The PDK used here is IHP SG13G2 with a modified .lib file: the timing, capacitance and power values were changed, while the .lef, .gds and wire RC files are unchanged. All results below are for the modified .lib, and differ from what the original PDK gives.

===== src/rtl/opcode_decoder.sv =====
// opcode_decoder
//   Instruction register plus registered one-hot decode of a 16-bit
//   instruction word ([15:12] opcode, [11:10] RX, [9:8] RY, [7:0] imm).
//
// Ports
//   clock        in   sole clock, rising edge
//   reset        in   synchronous, active-high; wins over flush and ir_load
//   ir_load      in   capture instr_in this edge
//   flush        in   replace held instruction with NOOP; wins over ir_load
//   instr_in     in   [15:0] instruction word
//   opcode_out   out  [26:0] {RX, RY, 23-bit one-hot class}
//   imm_out      out  [7:0] held immediate
//   ir_valid     out  a non-flushed instruction is held
//   illegal      out  sticky illegal-encoding flag (0 unless trap enabled)
//   instr_count  out  [15:0] number of ir_load edges, wraps at 2^16
//
// Optional feature: define OPCODE_ILLEGAL_TRAP_EN to trap JUMP with
// non-zero instr[11:8] and SHIFT with instr[9]=1 as illegal (decoded as
// NOOP, illegal flag set until reset).
module opcode_decoder (
  input  logic        clock,
  input  logic        reset,
  input  logic        ir_load,
  input  logic        flush,
  input  logic [15:0] instr_in,
  output logic [26:0] opcode_out,
  output logic [7:0]  imm_out,
  output logic        ir_valid,
  output logic        illegal,
  output logic [15:0] instr_count
);

  localparam logic [26:0] NOOP_WORD = 27'h1;

  logic [26:0] opcode_q, opcode_d;
  logic [7:0]  imm_q, imm_d;
  logic        valid_q, valid_d;
  logic        illegal_q, illegal_d;
  logic [15:0] count_q, count_d;

  logic [3:0]  op;
  logic [1:0]  rx;
  logic [1:0]  ry;
  logic [4:0]  class_idx;
  logic [22:0] dec_class;
  logic        dec_illegal;

  assign op = instr_in[15:12];
  assign rx = instr_in[11:10];
  assign ry = instr_in[9:8];

  // Map the opcode (plus sub-select field) to a single class index, then
  // expand to one-hot so the class vector can never carry two bits.
  always_comb begin
    class_idx   = 5'd0;
    dec_illegal = 1'b0;
    case (op)
      4'h0: class_idx = 5'd0;
      4'h1: class_idx = 5'd1 + {3'b000, ry};
      4'h2: class_idx = 5'd5;
      4'h3: class_idx = 5'd6;
      4'h4: class_idx = 5'd7;
      4'h5: class_idx = 5'd8;
      4'h6: class_idx = 5'd9;
      4'h7: class_idx = 5'd10;
      4'h8: class_idx = 5'd11;
      4'h9: class_idx = 5'd12;
      4'hA: class_idx = 5'd13;
      4'hB: class_idx = 5'd14;
      4'hC: begin
        class_idx = 5'd15 + {4'b0000, instr_in[8]};
`ifdef OPCODE_ILLEGAL_TRAP_EN
        dec_illegal = instr_in[9];
`endif
      end
      4'hD: class_idx = 5'd17;
      4'hE: begin
        class_idx = 5'd18;
`ifdef OPCODE_ILLEGAL_TRAP_EN
        dec_illegal = (instr_in[11:8] != 4'b0000);
`endif
      end
      4'hF: class_idx = 5'd19 + {3'b000, rx};
      default: class_idx = 5'd0;
    endcase
    dec_class = 23'd1 << class_idx;
  end

  always_comb begin
    opcode_d  = opcode_q;
    imm_d     = imm_q;
    valid_d   = valid_q;
    illegal_d = illegal_q;
    count_d   = count_q + {15'd0, ir_load};
    if (flush) begin
      opcode_d = NOOP_WORD;
      imm_d    = '0;
      valid_d  = 1'b0;
    end else if (ir_load) begin
      opcode_d  = dec_illegal ? NOOP_WORD : {rx, ry, dec_class};
      imm_d     = instr_in[7:0];
      valid_d   = 1'b1;
      illegal_d = illegal_q | dec_illegal;
    end
  end

  always_ff @(posedge clock) begin
    if (reset) begin
      opcode_q  <= NOOP_WORD;
      imm_q     <= '0;
      valid_q   <= 1'b0;
      illegal_q <= 1'b0;
      count_q   <= '0;
    end else begin
      opcode_q  <= opcode_d;
      imm_q     <= imm_d;
      valid_q   <= valid_d;
      illegal_q <= illegal_d;
      count_q   <= count_d;
    end
  end

  assign opcode_out  = opcode_q;
  assign imm_out     = imm_q;
  assign ir_valid    = valid_q;
  assign illegal     = illegal_q;
  assign instr_count = count_q;

endmodule


===== config.mk =====
export PLATFORM = ihp-sg13g2
export DESIGN_NAME = opcode_decoder
export DESIGN_NICKNAME = d
export VERILOG_FILES = /design/src/rtl/opcode_decoder.sv
export SDC_FILE = /design/constraint.sdc
export NUM_CORES = 1
export LEC_CHECK = 0
export BUFFER_PORTS_ARGS = -buffer_cell sg13g2_buf_1
export CAP_MARGIN = 20
export CORE_MARGIN = 20
export CORE_UTILIZATION = 45
export CTS_BUF_LIST = sg13g2_buf_2 sg13g2_buf_4 sg13g2_buf_8
export DETAILED_ROUTE_END_ITERATION = 10
export LIB_FILES = /design/modified/sg13g2_stdcell_typ_1p20V_25C.lib
export PLACE_DENSITY = 0.7
export SYNTH_ARGS = -nofsm -noshare
export SYNTH_HDL_FRONTEND = slang
export SYNTH_SLANG_ARGS = --single-unit

===== constraint.sdc =====
create_clock -name clock -period 1.43 [get_ports clock]
set_input_delay 0.0715 -clock clock [delete_from_list [all_inputs] [get_ports clock]]
set_output_delay 0.0715 -clock clock [all_outputs]
set_load 0.01 [all_outputs]

===== ihp-sg13g2_excerpts/config.mk =====
# From ihp-sg13g2/config.mk (excerpt)
# The design's config.mk overrides what is set with ?=.
export DONT_USE_CELLS += \
sg13g2_lgcp_1 \
sg13g2_sighold \
sg13g2_slgcp_1 \
sg13g2_dfrbp_2
export CORE_MARGIN ?= 17.5
export PLACE_DENSITY ?= 0.65
export MIN_ROUTING_LAYER    ?= Metal2
export MAX_ROUTING_LAYER    ?= Metal5

===== ihp-sg13g2_excerpts/tech.lef =====
# From ihp-sg13g2/lef/sg13g2_tech.lef (excerpt)
LAYER Metal1
  TYPE ROUTING ;
  DIRECTION HORIZONTAL ;
  PITCH 0.42 ;
  WIDTH 0.16 ;
END Metal1
LAYER Metal2
  TYPE ROUTING ;
  DIRECTION VERTICAL ;
  PITCH 0.48 ;
  WIDTH 0.20 ;
END Metal2
LAYER Metal3
  TYPE ROUTING ;
  DIRECTION HORIZONTAL ;
  PITCH 0.42 ;
  WIDTH 0.20 ;
END Metal3
LAYER Metal4
  TYPE ROUTING ;
  DIRECTION VERTICAL ;
  PITCH 0.48 ;
  WIDTH 0.20 ;
END Metal4
LAYER Metal5
  TYPE ROUTING ;
  DIRECTION HORIZONTAL ;
  PITCH 0.42 ;
  WIDTH 0.20 ;
END Metal5
# From ihp-sg13g2/lef/sg13g2_stdcell.lef (excerpt)
SITE CoreSite
  CLASS CORE ;
  SIZE 0.48 BY 3.78 ;
END CoreSite

===== ihp-sg13g2_excerpts/setRC.tcl =====
# From ihp-sg13g2/setRC.tcl (excerpt)
# kohm/um and pF/um, for estimates until the routed wires are extracted.
set_layer_rc -layer Metal2 -resistance 2.53519E-03 -capacitance 1.69121E-04
set_layer_rc -layer Metal3 -resistance 1.54329E-03 -capacitance 1.82832E-04
set_layer_rc -layer Metal4 -resistance 6.31424E-04 -capacitance 1.66454E-04
set_layer_rc -layer Metal5 -resistance 6.84051E-04 -capacitance 8.57431E-05
set_wire_rc -signal -resistance 2.07259E-03 -capacitance 1.73072E-04
set_wire_rc -clock -resistance 2.48603E-03 -capacitance 1.44812E-04

===== ihp-sg13g2_excerpts/modified/cells.lib =====
/* modified .lib (not the original values) */
/* An excerpt, not the whole library; the values are the modified ones that the flow read. Cells:
   for some kinds of gate, the type with the most instances after synthesis of the first run. Some
   cells of the worst setup path after layout of the first run are included. Some of that path's
   arcs have their delay table, with only the index points near the path's slews and loads. Where
   several tables fit an arc's edges, the slowest sets its delay; tables that set no delay on this
   path are left out. The other tables are samples, cut to their first index points. Everything else
   is left out. */
/* /design/modified/sg13g2_stdcell_typ_1p20V_25C.lib (modified) */
library (sg13g2_stdcell_typ_1p20V_25C) {
  delay_model : table_lookup;
  capacitive_load_unit (1,pf);
  leakage_power_unit : "1pW";
  time_unit : "1ns";
  voltage_unit : "1V";
  input_threshold_pct_fall : 50;
  input_threshold_pct_rise : 50;
  nom_voltage : 1.2;
  output_threshold_pct_fall : 50;
  output_threshold_pct_rise : 50;
  slew_lower_threshold_pct_fall : 20;
  slew_lower_threshold_pct_rise : 20;
  slew_upper_threshold_pct_fall : 80;
  slew_upper_threshold_pct_rise : 80;
  power_lut_template (POWER_7x7ds1) {
    variable_1 : input_transition_time;
    variable_2 : total_output_net_capacitance;
  }
  lu_table_template (TIMING_DELAY_7x7ds1) {
    variable_1 : input_net_transition;
    variable_2 : total_output_net_capacitance;
  }
  power_lut_template (passive_POWER_7x1ds1) {
    variable_1 : input_transition_time;
  }
  cell (sg13g2_a21oi_1) {
    area : 9.072;
    cell_leakage_power : 90.4368;
    pin (Y) {
      direction : "output";
      function : "!((A1*A2)+B1)";
      max_capacitance : 0.3;
      timing () {
        related_pin : "A1";
        timing_sense : negative_unate;
        timing_type : combinational;
        cell_rise (TIMING_DELAY_7x7ds1) {
          index_1 ("0.0186, 0.0966");
          index_2 ("0.001, 0.0234, 0.039");
          values ( \
            "0.0375282, 0.142962, 0.214989", \
            "0.0581182, 0.16893, 0.241295" \
          );
        }
      }
      internal_power () {
        related_pin : "B1";
        rise_power (POWER_7x7ds1) {
          index_1 ("0.0186, 0.0966, 0.174");
          index_2 ("0.001, 0.0234");
          values ( \
            "0.00229297, 0.00275047", \
            "0.00223219, 0.00249601", \
            "0.00238965, 0.00241774" \
          );
        }
      }
    }
    pin (A1) {
      direction : "input";
      capacitance : 0.00220016;
    }
    pin (A2) {
      direction : "input";
      capacitance : 0.00222613;
    }
    pin (B1) {
      direction : "input";
      capacitance : 0.00210115;
    }
  }
  cell (sg13g2_and2_1) {
    area : 9.072;
    cell_leakage_power : 174.765;
    pin (X) {
      direction : "output";
      function : "(A*B)";
      max_capacitance : 0.3;
      timing () {
        related_pin : "A";
        timing_sense : positive_unate;
        timing_type : combinational;
        cell_rise (TIMING_DELAY_7x7ds1) {
          index_1 ("0.0186, 0.0966");
          index_2 ("0.001, 0.0234, 0.039");
          values ( \
            "0.0682864, 0.139134, 0.184149", \
            "0.101442, 0.173292, 0.218228" \
          );
        }
      }
    }
    pin (A) {
      direction : "input";
      capacitance : 0.00188149;
    }
    pin (B) {
      direction : "input";
      capacitance : 0.00187673;
    }
  }
  cell (sg13g2_buf_1) {
    area : 7.2576;
    cell_leakage_power : 82.7377;
    pin (X) {
      direction : "output";
      function : "A";
      max_capacitance : 0.3;
      timing () {
        related_pin : "A";
        timing_sense : positive_unate;
        timing_type : combinational;
        cell_rise (TIMING_DELAY_7x7ds1) {
          index_1 ("0.0186, 0.0966");
          index_2 ("0.001, 0.0234");
          values ( \
            "0.0377727, 0.0876394", \
            "0.0630605, 0.113413" \
          );
        }
      }
    }
    pin (A) {
      direction : "input";
      capacitance : 0.00194652;
    }
  }
  cell (sg13g2_dfrbpq_1) {
    area : 48.9888;
    cell_leakage_power : 714.722;
    pin (Q) {
      direction : "output";
      function : "IQ";
      max_capacitance : 0.3;
      timing () {
        related_pin : "CLK";
        timing_sense : non_unate;
        timing_type : rising_edge;
        cell_rise (TIMING_DELAY_7x7ds1) {
          index_1 ("0.0186, 0.0966");
          index_2 ("0.001, 0.0234");
          values ( \
            "0.117234, 0.166167", \
            "0.145412, 0.194776" \
          );
        }
      }
    }
    pin (CLK) {
      direction : "input";
      capacitance : 0.00285277;
      internal_power () {
        rise_power (passive_POWER_7x1ds1) {
          index_1 ("0.0186, 0.0966, 0.174");
          values ( \
            "0.0111573, 0.0107671, 0.0107938" \
          );
        }
      }
    }
    pin (D) {
      direction : "input";
      capacitance : 0.00146221;
    }
    pin (RESET_B) {
      direction : "input";
      capacitance : 0.00523926;
    }
    ff (IQ,IQN) {
      clear : "RESET_B'";
      clocked_on : "CLK";
      next_state : "D";
    }
  }
  cell (sg13g2_inv_1) {
    area : 5.4432;
    cell_leakage_power : 65.5233;
    pin (Y) {
      direction : "output";
      function : "!(A)";
      max_capacitance : 0.3;
      timing () {
        related_pin : "A";
        timing_sense : negative_unate;
        timing_type : combinational;
        cell_rise (TIMING_DELAY_7x7ds1) {
          index_1 ("0.0186, 0.0966, 0.174");
          index_2 ("0.001, 0.0234");
          values ( \
            "0.0133671, 0.055183", \
            "0.0258917, 0.0827964", \
            "0.0321485, 0.10467" \
          );
        }
      }
    }
    pin (A) {
      direction : "input";
      capacitance : 0.00260938;
    }
  }
  cell (sg13g2_nand2b_1) {
    area : 9.072;
    cell_leakage_power : 128.618;
    pin (Y) {
      direction : "output";
      function : "!(!A_N*B)";
      max_capacitance : 0.3;
      internal_power () {
        related_pin : "B";
        rise_power (POWER_7x7ds1) {
          index_1 ("0.0186, 0.0966");
          index_2 ("0.001, 0.0234, 0.039");
          values ( \
            "0.00234264, 0.00251821, 0.00248817", \
            "0.00217675, 0.00236696, 0.00239467" \
          );
        }
      }
    }
    pin (A_N) {
      direction : "input";
      capacitance : 0.00177132;
    }
    pin (B) {
      direction : "input";
      capacitance : 0.00239004;
    }
  }
  cell (sg13g2_nand4_1) {
    area : 10.8864;
    pin (Y) {
      direction : "output";
      function : "!(A*B*C*D)";
      max_capacitance : 0.3;
      timing () {
        related_pin : "B";
        timing_sense : negative_unate;
        timing_type : combinational;
        cell_fall (TIMING_DELAY_7x7ds1) {
          index_1 ("0.0186, 0.0966, 0.174");
          index_2 ("0.0234, 0.039");
          values ( \
            "0.166963, 0.248926", \
            "0.188421, 0.270787", \
            "0.208769, 0.29174" \
          );
        }
      }
    }
    pin (A) {
      direction : "input";
      capacitance : 0.00226811;
    }
    pin (B) {
      direction : "input";
      capacitance : 0.00237817;
    }
    pin (C) {
      direction : "input";
      capacitance : 0.00239297;
    }
    pin (D) {
      direction : "input";
      capacitance : 0.00236948;
    }
  }
  cell (sg13g2_nor2_1) {
    area : 7.2576;
    cell_leakage_power : 69.6557;
    pin (Y) {
      direction : "output";
      function : "!(A+B)";
      max_capacitance : 0.3;
    }
    pin (A) {
      direction : "input";
      capacitance : 0.00228051;
    }
    pin (B) {
      direction : "input";
      capacitance : 0.00218929;
    }
  }
  cell (sg13g2_nor2_2) {
    area : 10.8864;
    pin (Y) {
      direction : "output";
      function : "!(A+B)";
      max_capacitance : 0.3;
      timing () {
        related_pin : "B";
        timing_sense : negative_unate;
        timing_type : combinational;
        cell_rise (TIMING_DELAY_7x7ds1) {
          index_1 ("0.0186, 0.0966");
          index_2 ("0.001, 0.0234, 0.039");
          values ( \
            "0.0319927, 0.102297, 0.149324", \
            "0.0531324, 0.137239, 0.185323" \
          );
        }
      }
    }
    pin (A) {
      direction : "input";
      capacitance : 0.00435249;
    }
    pin (B) {
      direction : "input";
      capacitance : 0.00420324;
    }
  }
  cell (sg13g2_o21ai_1) {
    area : 9.072;
    cell_leakage_power : 144.37;
    pin (Y) {
      direction : "output";
      function : "!((A1+A2)*B1)";
      max_capacitance : 0.3;
      timing () {
        related_pin : "A1";
        timing_sense : negative_unate;
        timing_type : combinational;
        cell_rise (TIMING_DELAY_7x7ds1) {
          index_1 ("0.0186, 0.0966, 0.174");
          index_2 ("0.001, 0.0234");
          values ( \
            "0.0661731, 0.221391", \
            "0.0943948, 0.253472", \
            "0.112745, 0.280927" \
          );
        }
      }
    }
    pin (A1) {
      direction : "input";
      capacitance : 0.0028321;
    }
    pin (A2) {
      direction : "input";
      capacitance : 0.0028061;
    }
    pin (B1) {
      direction : "input";
      capacitance : 0.00269609;
    }
  }
  cell (sg13g2_or2_1) {
    area : 9.072;
    cell_leakage_power : 173.491;
    pin (X) {
      direction : "output";
      function : "(A+B)";
      max_capacitance : 0.3;
      timing () {
        related_pin : "A";
        timing_sense : positive_unate;
        timing_type : combinational;
        cell_rise (TIMING_DELAY_7x7ds1) {
          index_1 ("0.0186, 0.0966");
          index_2 ("0.001, 0.0234");
          values ( \
            "0.0394567, 0.0856387", \
            "0.0654713, 0.11202" \
          );
        }
      }
    }
    pin (A) {
      direction : "input";
      capacitance : 0.002765;
    }
    pin (B) {
      direction : "input";
      capacitance : 0.00257277;
    }
  }
  cell (sg13g2_tiehi) {
    area : 7.2576;
    cell_leakage_power : 65.034;
    pin (L_HI) {
      direction : "output";
      function : "1";
    }
  }
  cell (sg13g2_xor2_1) {
    area : 14.5152;
    cell_leakage_power : 197.754;
    pin (X) {
      direction : "output";
      function : "(A^B)";
      max_capacitance : 0.3;
      timing () {
        related_pin : "B";
        timing_sense : positive_unate;
        timing_type : combinational;
        when : "!A";
        cell_fall (TIMING_DELAY_7x7ds1) {
          index_1 ("0.0186, 0.0966");
          index_2 ("0.001, 0.0234");
          values ( \
            "0.0680102, 0.119176", \
            "0.0942295, 0.146609" \
          );
        }
      }
    }
    pin (A) {
      direction : "input";
      capacitance : 0.00620489;
    }
    pin (B) {
      direction : "input";
      capacitance : 0.00554646;
    }
  }
}

Results with the modified .lib:
The excerpt's cells in the synthesized netlist of the first run:

Cells by type
* dfrbpq_1: count 52, total area 2547.4 um^2
* a21oi_1: count 33, total area 299.4 um^2
* nand2b_1: count 30, total area 272.2 um^2
* nor2_1: count 30, total area 217.7 um^2
* buf_1: count 13, total area 94.3 um^2
* xor2_1: count 10, total area 145.2 um^2
* and2_1: count 8, total area 72.6 um^2
* nand4_1: count 7, total area 76.2 um^2
* o21ai_1: count 5, total area 45.4 um^2
* inv_1: count 5, total area 27.2 um^2
* or2_1: count 3, total area 27.2 um^2
* nor2_2: count 2, total area 21.8 um^2
* tiehi: count 1, total area 7.3 um^2
* types not in the excerpt (16): count 87, total area 925.3 um^2
* all cells: count 286, total area 4779.1 um^2

Worst setup path after layout of the first run, arc by arc:

Loads are pin plus wire capacitance. Wire resistance can move a delay away from a plain table lookup.

* path type: reg2reg
* clock arrival at the launching flip-flop: 0.1665 ns

Arc by arc
* dfrbpq_1: timing arc CLK->Q, edge in and out rise->rise, wire delay to the input 0.0000 ns, slew at the input 0.0352 ns, fanout 5, output load 0.0217 pF, cell delay 0.1684 ns, output arrival 0.3349 ns
* nand4_1: timing arc B->Y, edge in and out rise->fall, wire delay to the input 0.0001 ns, slew at the input 0.0714 ns, fanout 6, output load 0.0241 pF, cell delay 0.1852 ns, output arrival 0.5202 ns
* nor4_2: timing arc B->Y, edge in and out fall->rise, wire delay to the input 0.0002 ns, slew at the input 0.1922 ns, fanout 4, output load 0.0206 pF, cell delay 0.2799 ns, output arrival 0.8003 ns
* nand4_1: timing arc D->Y, edge in and out rise->fall, wire delay to the input 0.0004 ns, slew at the input 0.2371 ns, fanout 1, output load 0.0060 pF, cell delay 0.1210 ns, output arrival 0.9217 ns
* xor2_1: timing arc B->X, edge in and out fall->fall, wire delay to the input 0.0000 ns, slew at the input 0.0752 ns, fanout 1, output load 0.0049 pF, cell delay 0.0962 ns, output arrival 1.0179 ns
* nor2_2: timing arc B->Y, edge in and out fall->rise, wire delay to the input 0.0000 ns, slew at the input 0.0481 ns, fanout 1, output load 0.0022 pF, cell delay 0.0441 ns, output arrival 1.0620 ns

* arrival time: 1.0620 ns
* required time: 1.5103 ns
* slack: 0.4483 ns

Results with the modified .lib:
==> run metrics, run 1 <==
Post-DRT Antenna Nets=0; Metal3 usage in global routing=0.0963; post-place instance area=5640 sq um; endpoint type of the worst setup path=register; share of the synthesized area in the top cell type=0.533; transition time at the pin with the least slew margin=237 ps; detailed-route DRC error count=0; wire length of the first global-routing pass=14.3 mm; post-synth top area cell=dfrbpq_1; headroom to the max-slew limit=0.905; buffer count from post-CTS setup fixing=0; simple-gate share of the synthesized area=0.266; maximum single-stage delay on the critical path=280 ps; RSZ-0062 raised after global routing=false; Synthesis Warnings=1; top cells by area in the synthesized netlist=dfrbpq_1 53%, a21oi_1 6.3%, nand2b_1 5.7%; most congested layer reported by global routing=Metal2; Metal2 GRT Util=0.163; cell count after synthesis=286; number of I/O port buffers=71; Die Area=20500 sq um; FF+latch count, synth=52; Clk Latency, worst-skew pair=170 ps; Setup crit start kind=register; number of distinct standard cells referenced by the synthesized netlist=29; Metal4 track demand over resource in global routing=0; number of nets in the layout=441; Starting DRT DRC Count=99; area growth from synthesis to layout=22.0%; Metal4 wire length=72 microns; Arr. time, crit path=1060 ps; most prevalent standard cell on the critical path=nand4_1; fraction of layout cells with a size suffix above 1=0.0402; final hold violation count=0; WL/cell=21.5 microns; wire length on Metal3=3.93 mm; post-detailed-route via-to-cell ratio=5.17; final design instance area without fill=5830 sq um; Critical Path RT=1510 ps; Leakage=310 nW; setup clock skew after layout=1.43 ps; ratio of final minimum period to clock period=0.687; number of maximum-capacitance constraint violations=0; post-synthesis share of cell area spent on xor and xnor gates=0.0547; TritonCTS Buffers=9; critical path cell sequence=nand4_1, nor4_2, nand4_1, xor2_1, nor2_2; max-slew violation count=0; cell at the slowest stage of the critical path=nor4_2; number of hold buffers added after CTS=0; Post-Syn Area=4780 sq um; worst setup path class=register to register; multiplexer share of the synthesized area=0; antenna violations before repair=0; clock period minus final worst setup slack=982 ps; area of the core=10100 sq um; Setup-failing EPs final=0; Setup Total Neg Slack=0 ps; TritonCTS clock tree=done; part of the Yosys area used for sequential elements=0.533; PwrDens=508 nW/um^2; worst slack on hold paths=18.9 ps; Top-Level Pins=73; chip height=143 microns; pin count of the biggest net entering global routing=9; H-tree level count=3; count of cells resized by post-cts repair=0; complex-gate fraction of the synthesized area=0.101; final estimated routing congestion in global placement=0.495; HPWL after detailed placement=7.39 mm; via count of the first global-routing pass=2320; total wire length=9.07 mm; combinational family with the most area after synthesis=simple AND/OR/NAND/NOR gates; TritonRoute pass-1 iters=4; Total Routing Usage GR=0.0629; diode count=0; result of the run=finished, final reports clean; number of filler cells placed in the layout=594; leading cell type in the layout, fill and taps excluded=buf_1; pins over their fanout limit=0; most used cells in the layout excluding fill and tap cells=92 x buf_1, 52 x dfrbpq_1, 52 x tiehi; f_max=1.02 GHz; sum of routed wire segments on Metal2=5.07 mm; Mapped Avg Cell Area=16.7 sq um; buffer cell driving the clock tree root=buf_4; Die Width=143 microns; class of the worst hold path=primary input to register; maximum clock insertion buffer count=2; number of tap instances=0; number of clock sinks=52; sum of overflow across all layers after global routing=0; number of core rows=26; top fanout value on the critical path=6; Initial Utilization=0.473; total via count after detailed routing=2187; Worst-path clk slew=40 ps; peak supply drop=8.69 mV
==> worst max-delay path: cells and delay by family (launching register included) <==
family        cells  cell delay, ps
xor+xnor          1             100
flops             1             170
simple gates      4             630
==> power by group <==
group	total [W]	internal (W)	switching, W
registers	0.00202	0.00201	0.00000764
logic	0.000186	0.0000846	0.000102
clock network	0.000759	0.000440	0.000319
total	0.00296	0.00253	0.000428
==> layer usage <==
layer / vias up / part of all wire
Metal2: 949 / 0.56
Metal5: - / 0
Metal4: 0 / 0.0079
Metal1: 1213 / -
Metal3: 25 / 0.43
==> Yosys cell counts <==
master / n
dfrbpq_1: 52
a21oi_1: 33
nand2b_1: 30
nor2_1: 30
nand3_1: 19
nand2_1: 18
buf_1: 13
xor2_1: 10
a21o_1: 9
nor2b_1: 9
and2_1: 8
xnor2_1: 8
nand4_1: 7
inv_1: 5
o21ai_1: 5
nand3b_1: 4
nor3_1: 4
and3_1: 3
buf_2: 3
or2_1: 3
and4_1: 2
buf_4: 2
nor2_2: 2
nor4_2: 2
a221oi_1: 1
a22oi_1: 1
buf_8: 1
tiehi: 1
tielo: 1
==> state kept, by name (all words and copies together), names as in the netlist <==
name,count
instr_count,16
ir_valid,1
opcode_out,27
imm_out,8
==> layout make-up <==
type	count	area (sq um)	share of cell area
clock buffer	13	189	0.0324
inverter	5	27.2	0.00467
multi-input combinational	208	2020	0.346
sequential	52	2550	0.437
tie	53	385	0.0660
timing repair buffer	92	668	0.114
==> logic make-up (layout without fill, tap and decap cells) <==
group | Yosys count | count (layout)
other | 2 | 53
DFF | 52 | 52
xor gates and xnor gates | 18 | 18
AOI/OAI and AO/OA | 49 | 49
and+or+nand+nor | 141 | 141
buffers and inverters | 24 | 110
==> metrics by stage <==
stage	power, W	utilization	setup slack (ps)	instances
3_5_place_dp	0.00222	0.559	435	410
2_1_floorplan	0.00217	-	607	337
5_1_grt	0.00305	0.578	356	423
4_1_cts	0.00298	0.578	425	423
6_report	0.00296	0.578	448	423
3_3_place_gp	0.00222	0.559	480	410
==> worst paths after layout <==
path | end | startpoint | slack, ps | cells after the start
min reg2reg | opcode_out[1]$_SDFFE_PP0P_ | opcode_out[1]$_SDFFE_PP0P_ | 210 | 2
min | imm_out[4]$_SDFFE_PP0P_ | instr_in[4] | 20 | 3
max | instr_count[15]$_SDFF_PP0_ | instr_count[0]$_SDFF_PP0_ | 450 | 5
max reg2reg | instr_count[15]$_SDFF_PP0_ | instr_count[0]$_SDFF_PP0_ | 450 | 5
No activity file was read; power rests on OpenSTA's default activity.
==> inputs of run 2 (changes only) <==
--- a/config.mk
+++ b/config.mk
@@ -12,7 +12,7 @@
 export CTS_BUF_LIST = sg13g2_buf_2 sg13g2_buf_4 sg13g2_buf_8
 export DETAILED_ROUTE_END_ITERATION = 10
 export LIB_FILES = /design/modified/sg13g2_stdcell_typ_1p20V_25C.lib
-export PLACE_DENSITY = 0.7
+export PLACE_DENSITY = 0.73
 export SYNTH_ARGS = -nofsm -noshare
 export SYNTH_HDL_FRONTEND = slang
 export SYNTH_SLANG_ARGS = --single-unit
==> constraint.sdc (replaced) <==
create_clock -name clock -period 0.9 [get_ports clock]
set_input_delay 0.045 -clock clock [delete_from_list [all_inputs] [get_ports clock]]
set_output_delay 0.045 -clock clock [all_outputs]
set_load 0.01 [all_outputs]
Results with the modified .lib:
==> run 2 against run 1 <==
- cell count is 4.5% higher
- clock-buffer cell count stayed put
- worst hold slack worse by 1.8 ps
- critical path type unchanged
- largest cell class unchanged
==> run metrics, run 2 (same netlist as run 1, synthesis figures left out) <==
number of nets in the layout=460; wire length of the first global-routing pass=15.0 mm; clock period minus final worst setup slack=840 ps; area of the core=10100 sq um; worst setup path class=register to register; detailed-route DRC error count=0; combined area of the multi-input logic cells=2020 sq um; pins over their fanout limit=0; number of filler cells placed in the layout=542; Worst-path clk slew=40 ps; total wire length=9.52 mm; TritonCTS clock tree=done; Initial Utilization=0.473; Clk Latency, worst-skew pair=170 ps; HPWL after detailed placement=7.67 mm; minimum setup slack after placement=27.0 ps; top fanout value on the critical path=4; Setup-failing EPs final=0; Critical Path RT=980 ps; Starting DRT DRC Count=120; Total Routing Usage GR=0.0660; setup clock skew after layout=6.19 ps; TritonCTS Buffers=9; number of I/O port buffers=71; number of maximum-capacitance constraint violations=0; fraction of layout cells with a size suffix above 1=0.0452; diode count=0; TritonRoute pass-1 iters=4; area growth from synthesis to layout=26.2%; f_max=1.19 GHz; headroom to the max-slew limit=0.922; Die Area=20500 sq um; PwrDens=787 nW/um^2; post-detailed-route via-to-cell ratio=5.12; Leakage=306 nW; number of core rows=26; H-tree level count=3; Setup crit start kind=register; final design instance area without fill=6030 sq um; max-slew violation count=0; endpoint type of the worst setup path=register; ratio of final minimum period to clock period=0.933; post-place instance area=5720 sq um; number of clock sinks=52; WL/cell=21.5 microns; leading cell type in the layout, fill and taps excluded=buf_1; Arr. time, crit path=920 ps; peak supply drop=5.27 mV; buffer cell driving the clock tree root=buf_4; result of the run=finished, final reports clean; Setup Total Neg Slack=0 ps; pin count of the biggest net entering global routing=9; class of the worst hold path=primary input to register; via count of the first global-routing pass=2415; final estimated routing congestion in global placement=0.496; maximum clock insertion buffer count=2; Sequential Area=2550 sq um; Largest register FFs=27; Top-Level Pins=73; sum of routed wire segments on Metal2=5.23 mm; transition time at the pin with the least slew margin=195 ps; number of tap instances=0; Post-DRT Antenna Nets=0; sum of overflow across all layers after global routing=0; final hold violation count=0; wire length on Metal3=4.15 mm; chip height=143 microns; most used cells in the layout excluding fill and tap cells=104 x buf_1, 52 x dfrbpq_1, 52 x tiehi; total via count after detailed routing=2263; setup slack after layout=60.4 ps; antenna violations before repair=0; Die Width=143 microns; Metal4 wire length=133 microns
-- run 2: cell types whose count changed in the layout (fill, tap and decap cells not counted) --
cell / change
buf_1: +12
buf_2: +1
dlygate4sd3_1: +6
nor2_1: -2
nor2_2: +2
-- run 2: what timing repair did --
action,in CTS,in global routing
hold endpoints to repair,6,0
endpoints found under the setup margin,0,3
setup buffers,0,2
resized for setup,0,2
hold buffers,6,0
-- run 2: path summary, 6_finish.rpt --
path / slack [ps] / end / startpoint / cells after the start
max: 60 / instr_count[15]$_SDFF_PP0_ / instr_count[3]$_SDFF_PP0_ / 5
max reg2reg: 60 / instr_count[15]$_SDFF_PP0_ / instr_count[3]$_SDFF_PP0_ / 5
min: 20 / imm_out[2]$_SDFFE_PP0P_ / instr_in[2] / 3
min reg2reg: 220 / opcode_out[21]$_SDFFE_PP0P_ / opcode_out[21]$_SDFFE_PP0P_ / 2
-- run 2: worst max-delay path, stage by stage (launching register included) --
cell      delay, ps
dfrbpq_1        160
nand4_1         120
nor4_2          220
nand4_1         110
xor2_1          100
nor2_2           40
-- run 2: metal layers --
layer / up-vias / track usage / part of all wire
Metal5: - / 0 / 0
Metal4: 0 / 0 / 0.014
Metal3: 28 / 0.100 / 0.44
Metal2: 987 / 0.173 / 0.55
Metal1: 1248 / - / -
-- run 2: power by group --
part | internal [W] | switching, W
clock network | 0.000700 | 0.000515
registers | 0.00319 | 0.0000102
logic | 0.000162 | 0.000170
-- run 2: final cells by class --
class,instances,share of cell area
Tie cell,53,0.0638
Sequential cell,52,0.422
Timing Repair Buffer,111,0.143
Clock buffer,13,0.0313
Multi-Input combinational cell,208,0.335
Inverter,5,0.00451
-- run 2: per-stage QoR --
step	power (W)	hold WS, ps	instances	utilization
2_1_floorplan	0.00344	118	337	-
3_3_place_gp	0.00354	164	421	0.567
3_5_place_dp	0.00354	170	421	0.567
4_1_cts	0.00478	2.02	440	0.595
5_1_grt	0.00491	5.01	442	0.598
6_report	0.00475	17.2	442	0.598
==> inputs of run 3 (changes only) <==
--- a/config.mk
+++ b/config.mk
@@ -8,11 +8,11 @@
 export BUFFER_PORTS_ARGS = -buffer_cell sg13g2_buf_1
 export CAP_MARGIN = 20
 export CORE_MARGIN = 20
-export CORE_UTILIZATION = 45
+export CORE_UTILIZATION = 50
 export CTS_BUF_LIST = sg13g2_buf_2 sg13g2_buf_4 sg13g2_buf_8
 export DETAILED_ROUTE_END_ITERATION = 10
 export LIB_FILES = /design/modified/sg13g2_stdcell_typ_1p20V_25C.lib
-export PLACE_DENSITY = 0.73
+export PLACE_DENSITY = 0.81
 export SYNTH_ARGS = -nofsm -noshare
 export SYNTH_HDL_FRONTEND = slang
 export SYNTH_SLANG_ARGS = --single-unit
Results with the modified .lib:
==> run 3 against run 2 <==
- critical path depth is 1 higher
- critical path type unchanged
- worst hold slack lost 5.2 ps
- flip-flop and latch count unchanged
- wire length grew 0.98%
- maximum frequency down 2.0%
==> run metrics, run 3 (same netlist as run 1, synthesis figures left out) <==
clock period minus final worst setup slack=857 ps; peak supply drop=9.61 mV; via count of the first global-routing pass=2382; pins over their fanout limit=0; sum of routed wire segments on Metal2=5.46 mm; endpoint type of the worst setup path=register; worst setup path class=register to register; power share of the clock group=0.252; setup clock skew after layout=2.07 ps; Starting DRT DRC Count=131; worst slack on hold paths=12.0 ps; Clk Latency, worst-skew pair=170 ps; sequential power share=0.677; Top-Level Pins=73; most used cells in the layout excluding fill and tap cells=105 x buf_1, 52 x tiehi, 48 x dfrbpq_1; area growth from synthesis to layout=26.8%; WL/cell=21.6 microns; headroom to the max-slew limit=0.924; total via count after detailed routing=2302; pin count of the biggest net entering global routing=9; Metal4 wire length=160 microns; Setup Total Neg Slack=0 ps; Setup crit start kind=register; Largest register FFs=27; TritonRoute pass-1 iters=4; Post-DRT Antenna Nets=0; transition time at the pin with the least slew margin=191 ps; cell count after placement=421; Die Width=138 microns; number of I/O port buffers=71; cell at the slowest stage of the critical path=nor4_2; diode count=0; top fanout value on the critical path=3; TritonCTS clock tree=done; number of nets in the layout=462; H-tree level count=3; Die Area=19000 sq um; part of the power in combinational logic=0.070; maximum single-stage delay on the critical path=210 ps; critical path cell sequence=nand4_1, nor4_2, buf_1, nand3_1, xor2_1, nor2_1; number of maximum-capacitance constraint violations=0; Setup-failing EPs final=0; CP top delay family=simple AND/OR/NAND/NOR gates; Sequential Area=2550 sq um; detailed-route DRC error count=0; class of the worst hold path=primary input to register; number of core rows=25; Post-Layout Cell Count=444; chip height=138 microns; Arr. time, crit path=930 ps; Critical Path RT=980 ps; wire length of the first global-routing pass=15.0 mm; Worst-path clk slew=40 ps; TritonCTS Buffers=9; area of the core=9210 sq um; sw power=0.000676 W; leading cell type in the layout, fill and taps excluded=buf_1; combined area of the multi-input logic cells=2020 sq um; Leakage=237 nW; wire length on Metal3=3.96 mm; sum of overflow across all layers after global routing=0; total internal power=0.00406 W; max-slew violation count=0; post-detailed-route via-to-cell ratio=5.18; fraction of layout cells with a size suffix above 1=0.0518; f_max=1.17 GHz; PwrDens=781 nW/um^2; number of tap instances=0; buffer and inverter count on the worst path=1; Initial Utilization=0.519; final estimated routing congestion in global placement=0.541; HPWL after detailed placement=7.81 mm; ratio of final minimum period to clock period=0.952; uppermost layer routed=Metal5; antenna violations before repair=0; fraction of power spent switching nets=0.143; result of the run=finished, final reports clean; Total Routing Usage GR=0.0704; maximum clock insertion buffer count=2; buffer cell driving the clock tree root=buf_4; final hold violation count=0; number of clock sinks=52; number of filler cells placed in the layout=496; total wire length=9.61 mm
==> run 3: changes by cell type in the layout (fill, tap and decap cells not counted), sizes merged <==
cell         delta
dlygate4sd3     +1
buf             +1
==> run 3: worst paths after layout <==
path,from,endpoint,slack [ps],cells after the start
min reg2reg,opcode_out[14]$_SDFFE_PP0P_,opcode_out[14]$_SDFFE_PP0P_,210,2
min,instr_in[2],imm_out[2]$_SDFFE_PP0P_,10,3
max reg2reg,instr_count[6]$_SDFF_PP0_,instr_count[14]$_SDFF_PP0_,40,6
max,instr_count[6]$_SDFF_PP0_,instr_count[14]$_SDFF_PP0_,40,6
==> run 3: stage by stage <==
stage	util	power, W	setup slack (ps)	area [sq um]
floorplan	-	0.00344	77.0	5150
global placement	0.622	0.00354	83.8	5720
detailed placement	0.622	0.00355	14.0	5720
CTS	0.655	0.00477	6.89	6030
global route	0.658	0.00489	-8.74	6060
finish	0.658	0.00473	43.3	6060
==> run 3: routing by layer <==
layer	vias up	global-route usage
Metal5	-	0
Metal4	2	0
Metal3	32	0.101
Metal2	1009	0.192
Metal1	1259	-
==> run 3: cell type report <==
type	instances	area share
tie cells	53	0.0635
repair buffers	113	0.146
clock buffers	13	0.0311
inverters	5	0.00449
multi-input cells	208	0.333
flip-flops and latches	52	0.422
==> run 3: power by group through the flow <==
stage          clock (W)  combinational, W  sequential (W)
4_1_cts          0.00123          0.000331         0.00320
3_5_place_dp           0          0.000306         0.00324
3_3_place_gp           0          0.000302         0.00324
5_1_grt          0.00131          0.000372         0.00320
6_report         0.00119          0.000334         0.00321
2_1_floorplan          0          0.000198         0.00324
==> run 3: timing repair <==
action,4_1_cts,5_1_grt
hold buffers,7,0
endpoints found under the setup margin,0,4
gates resized for setup,0,5
setup buffers,0,3
hold endpoints to repair,7,0
==> run 3: worst min-delay path: cells and delay by family <==
family                 cells  cell delay [ps]
buffers and inverters      1               40
AOI/OAI and AO/OA          1               40
and+or+nand+nor            1               30
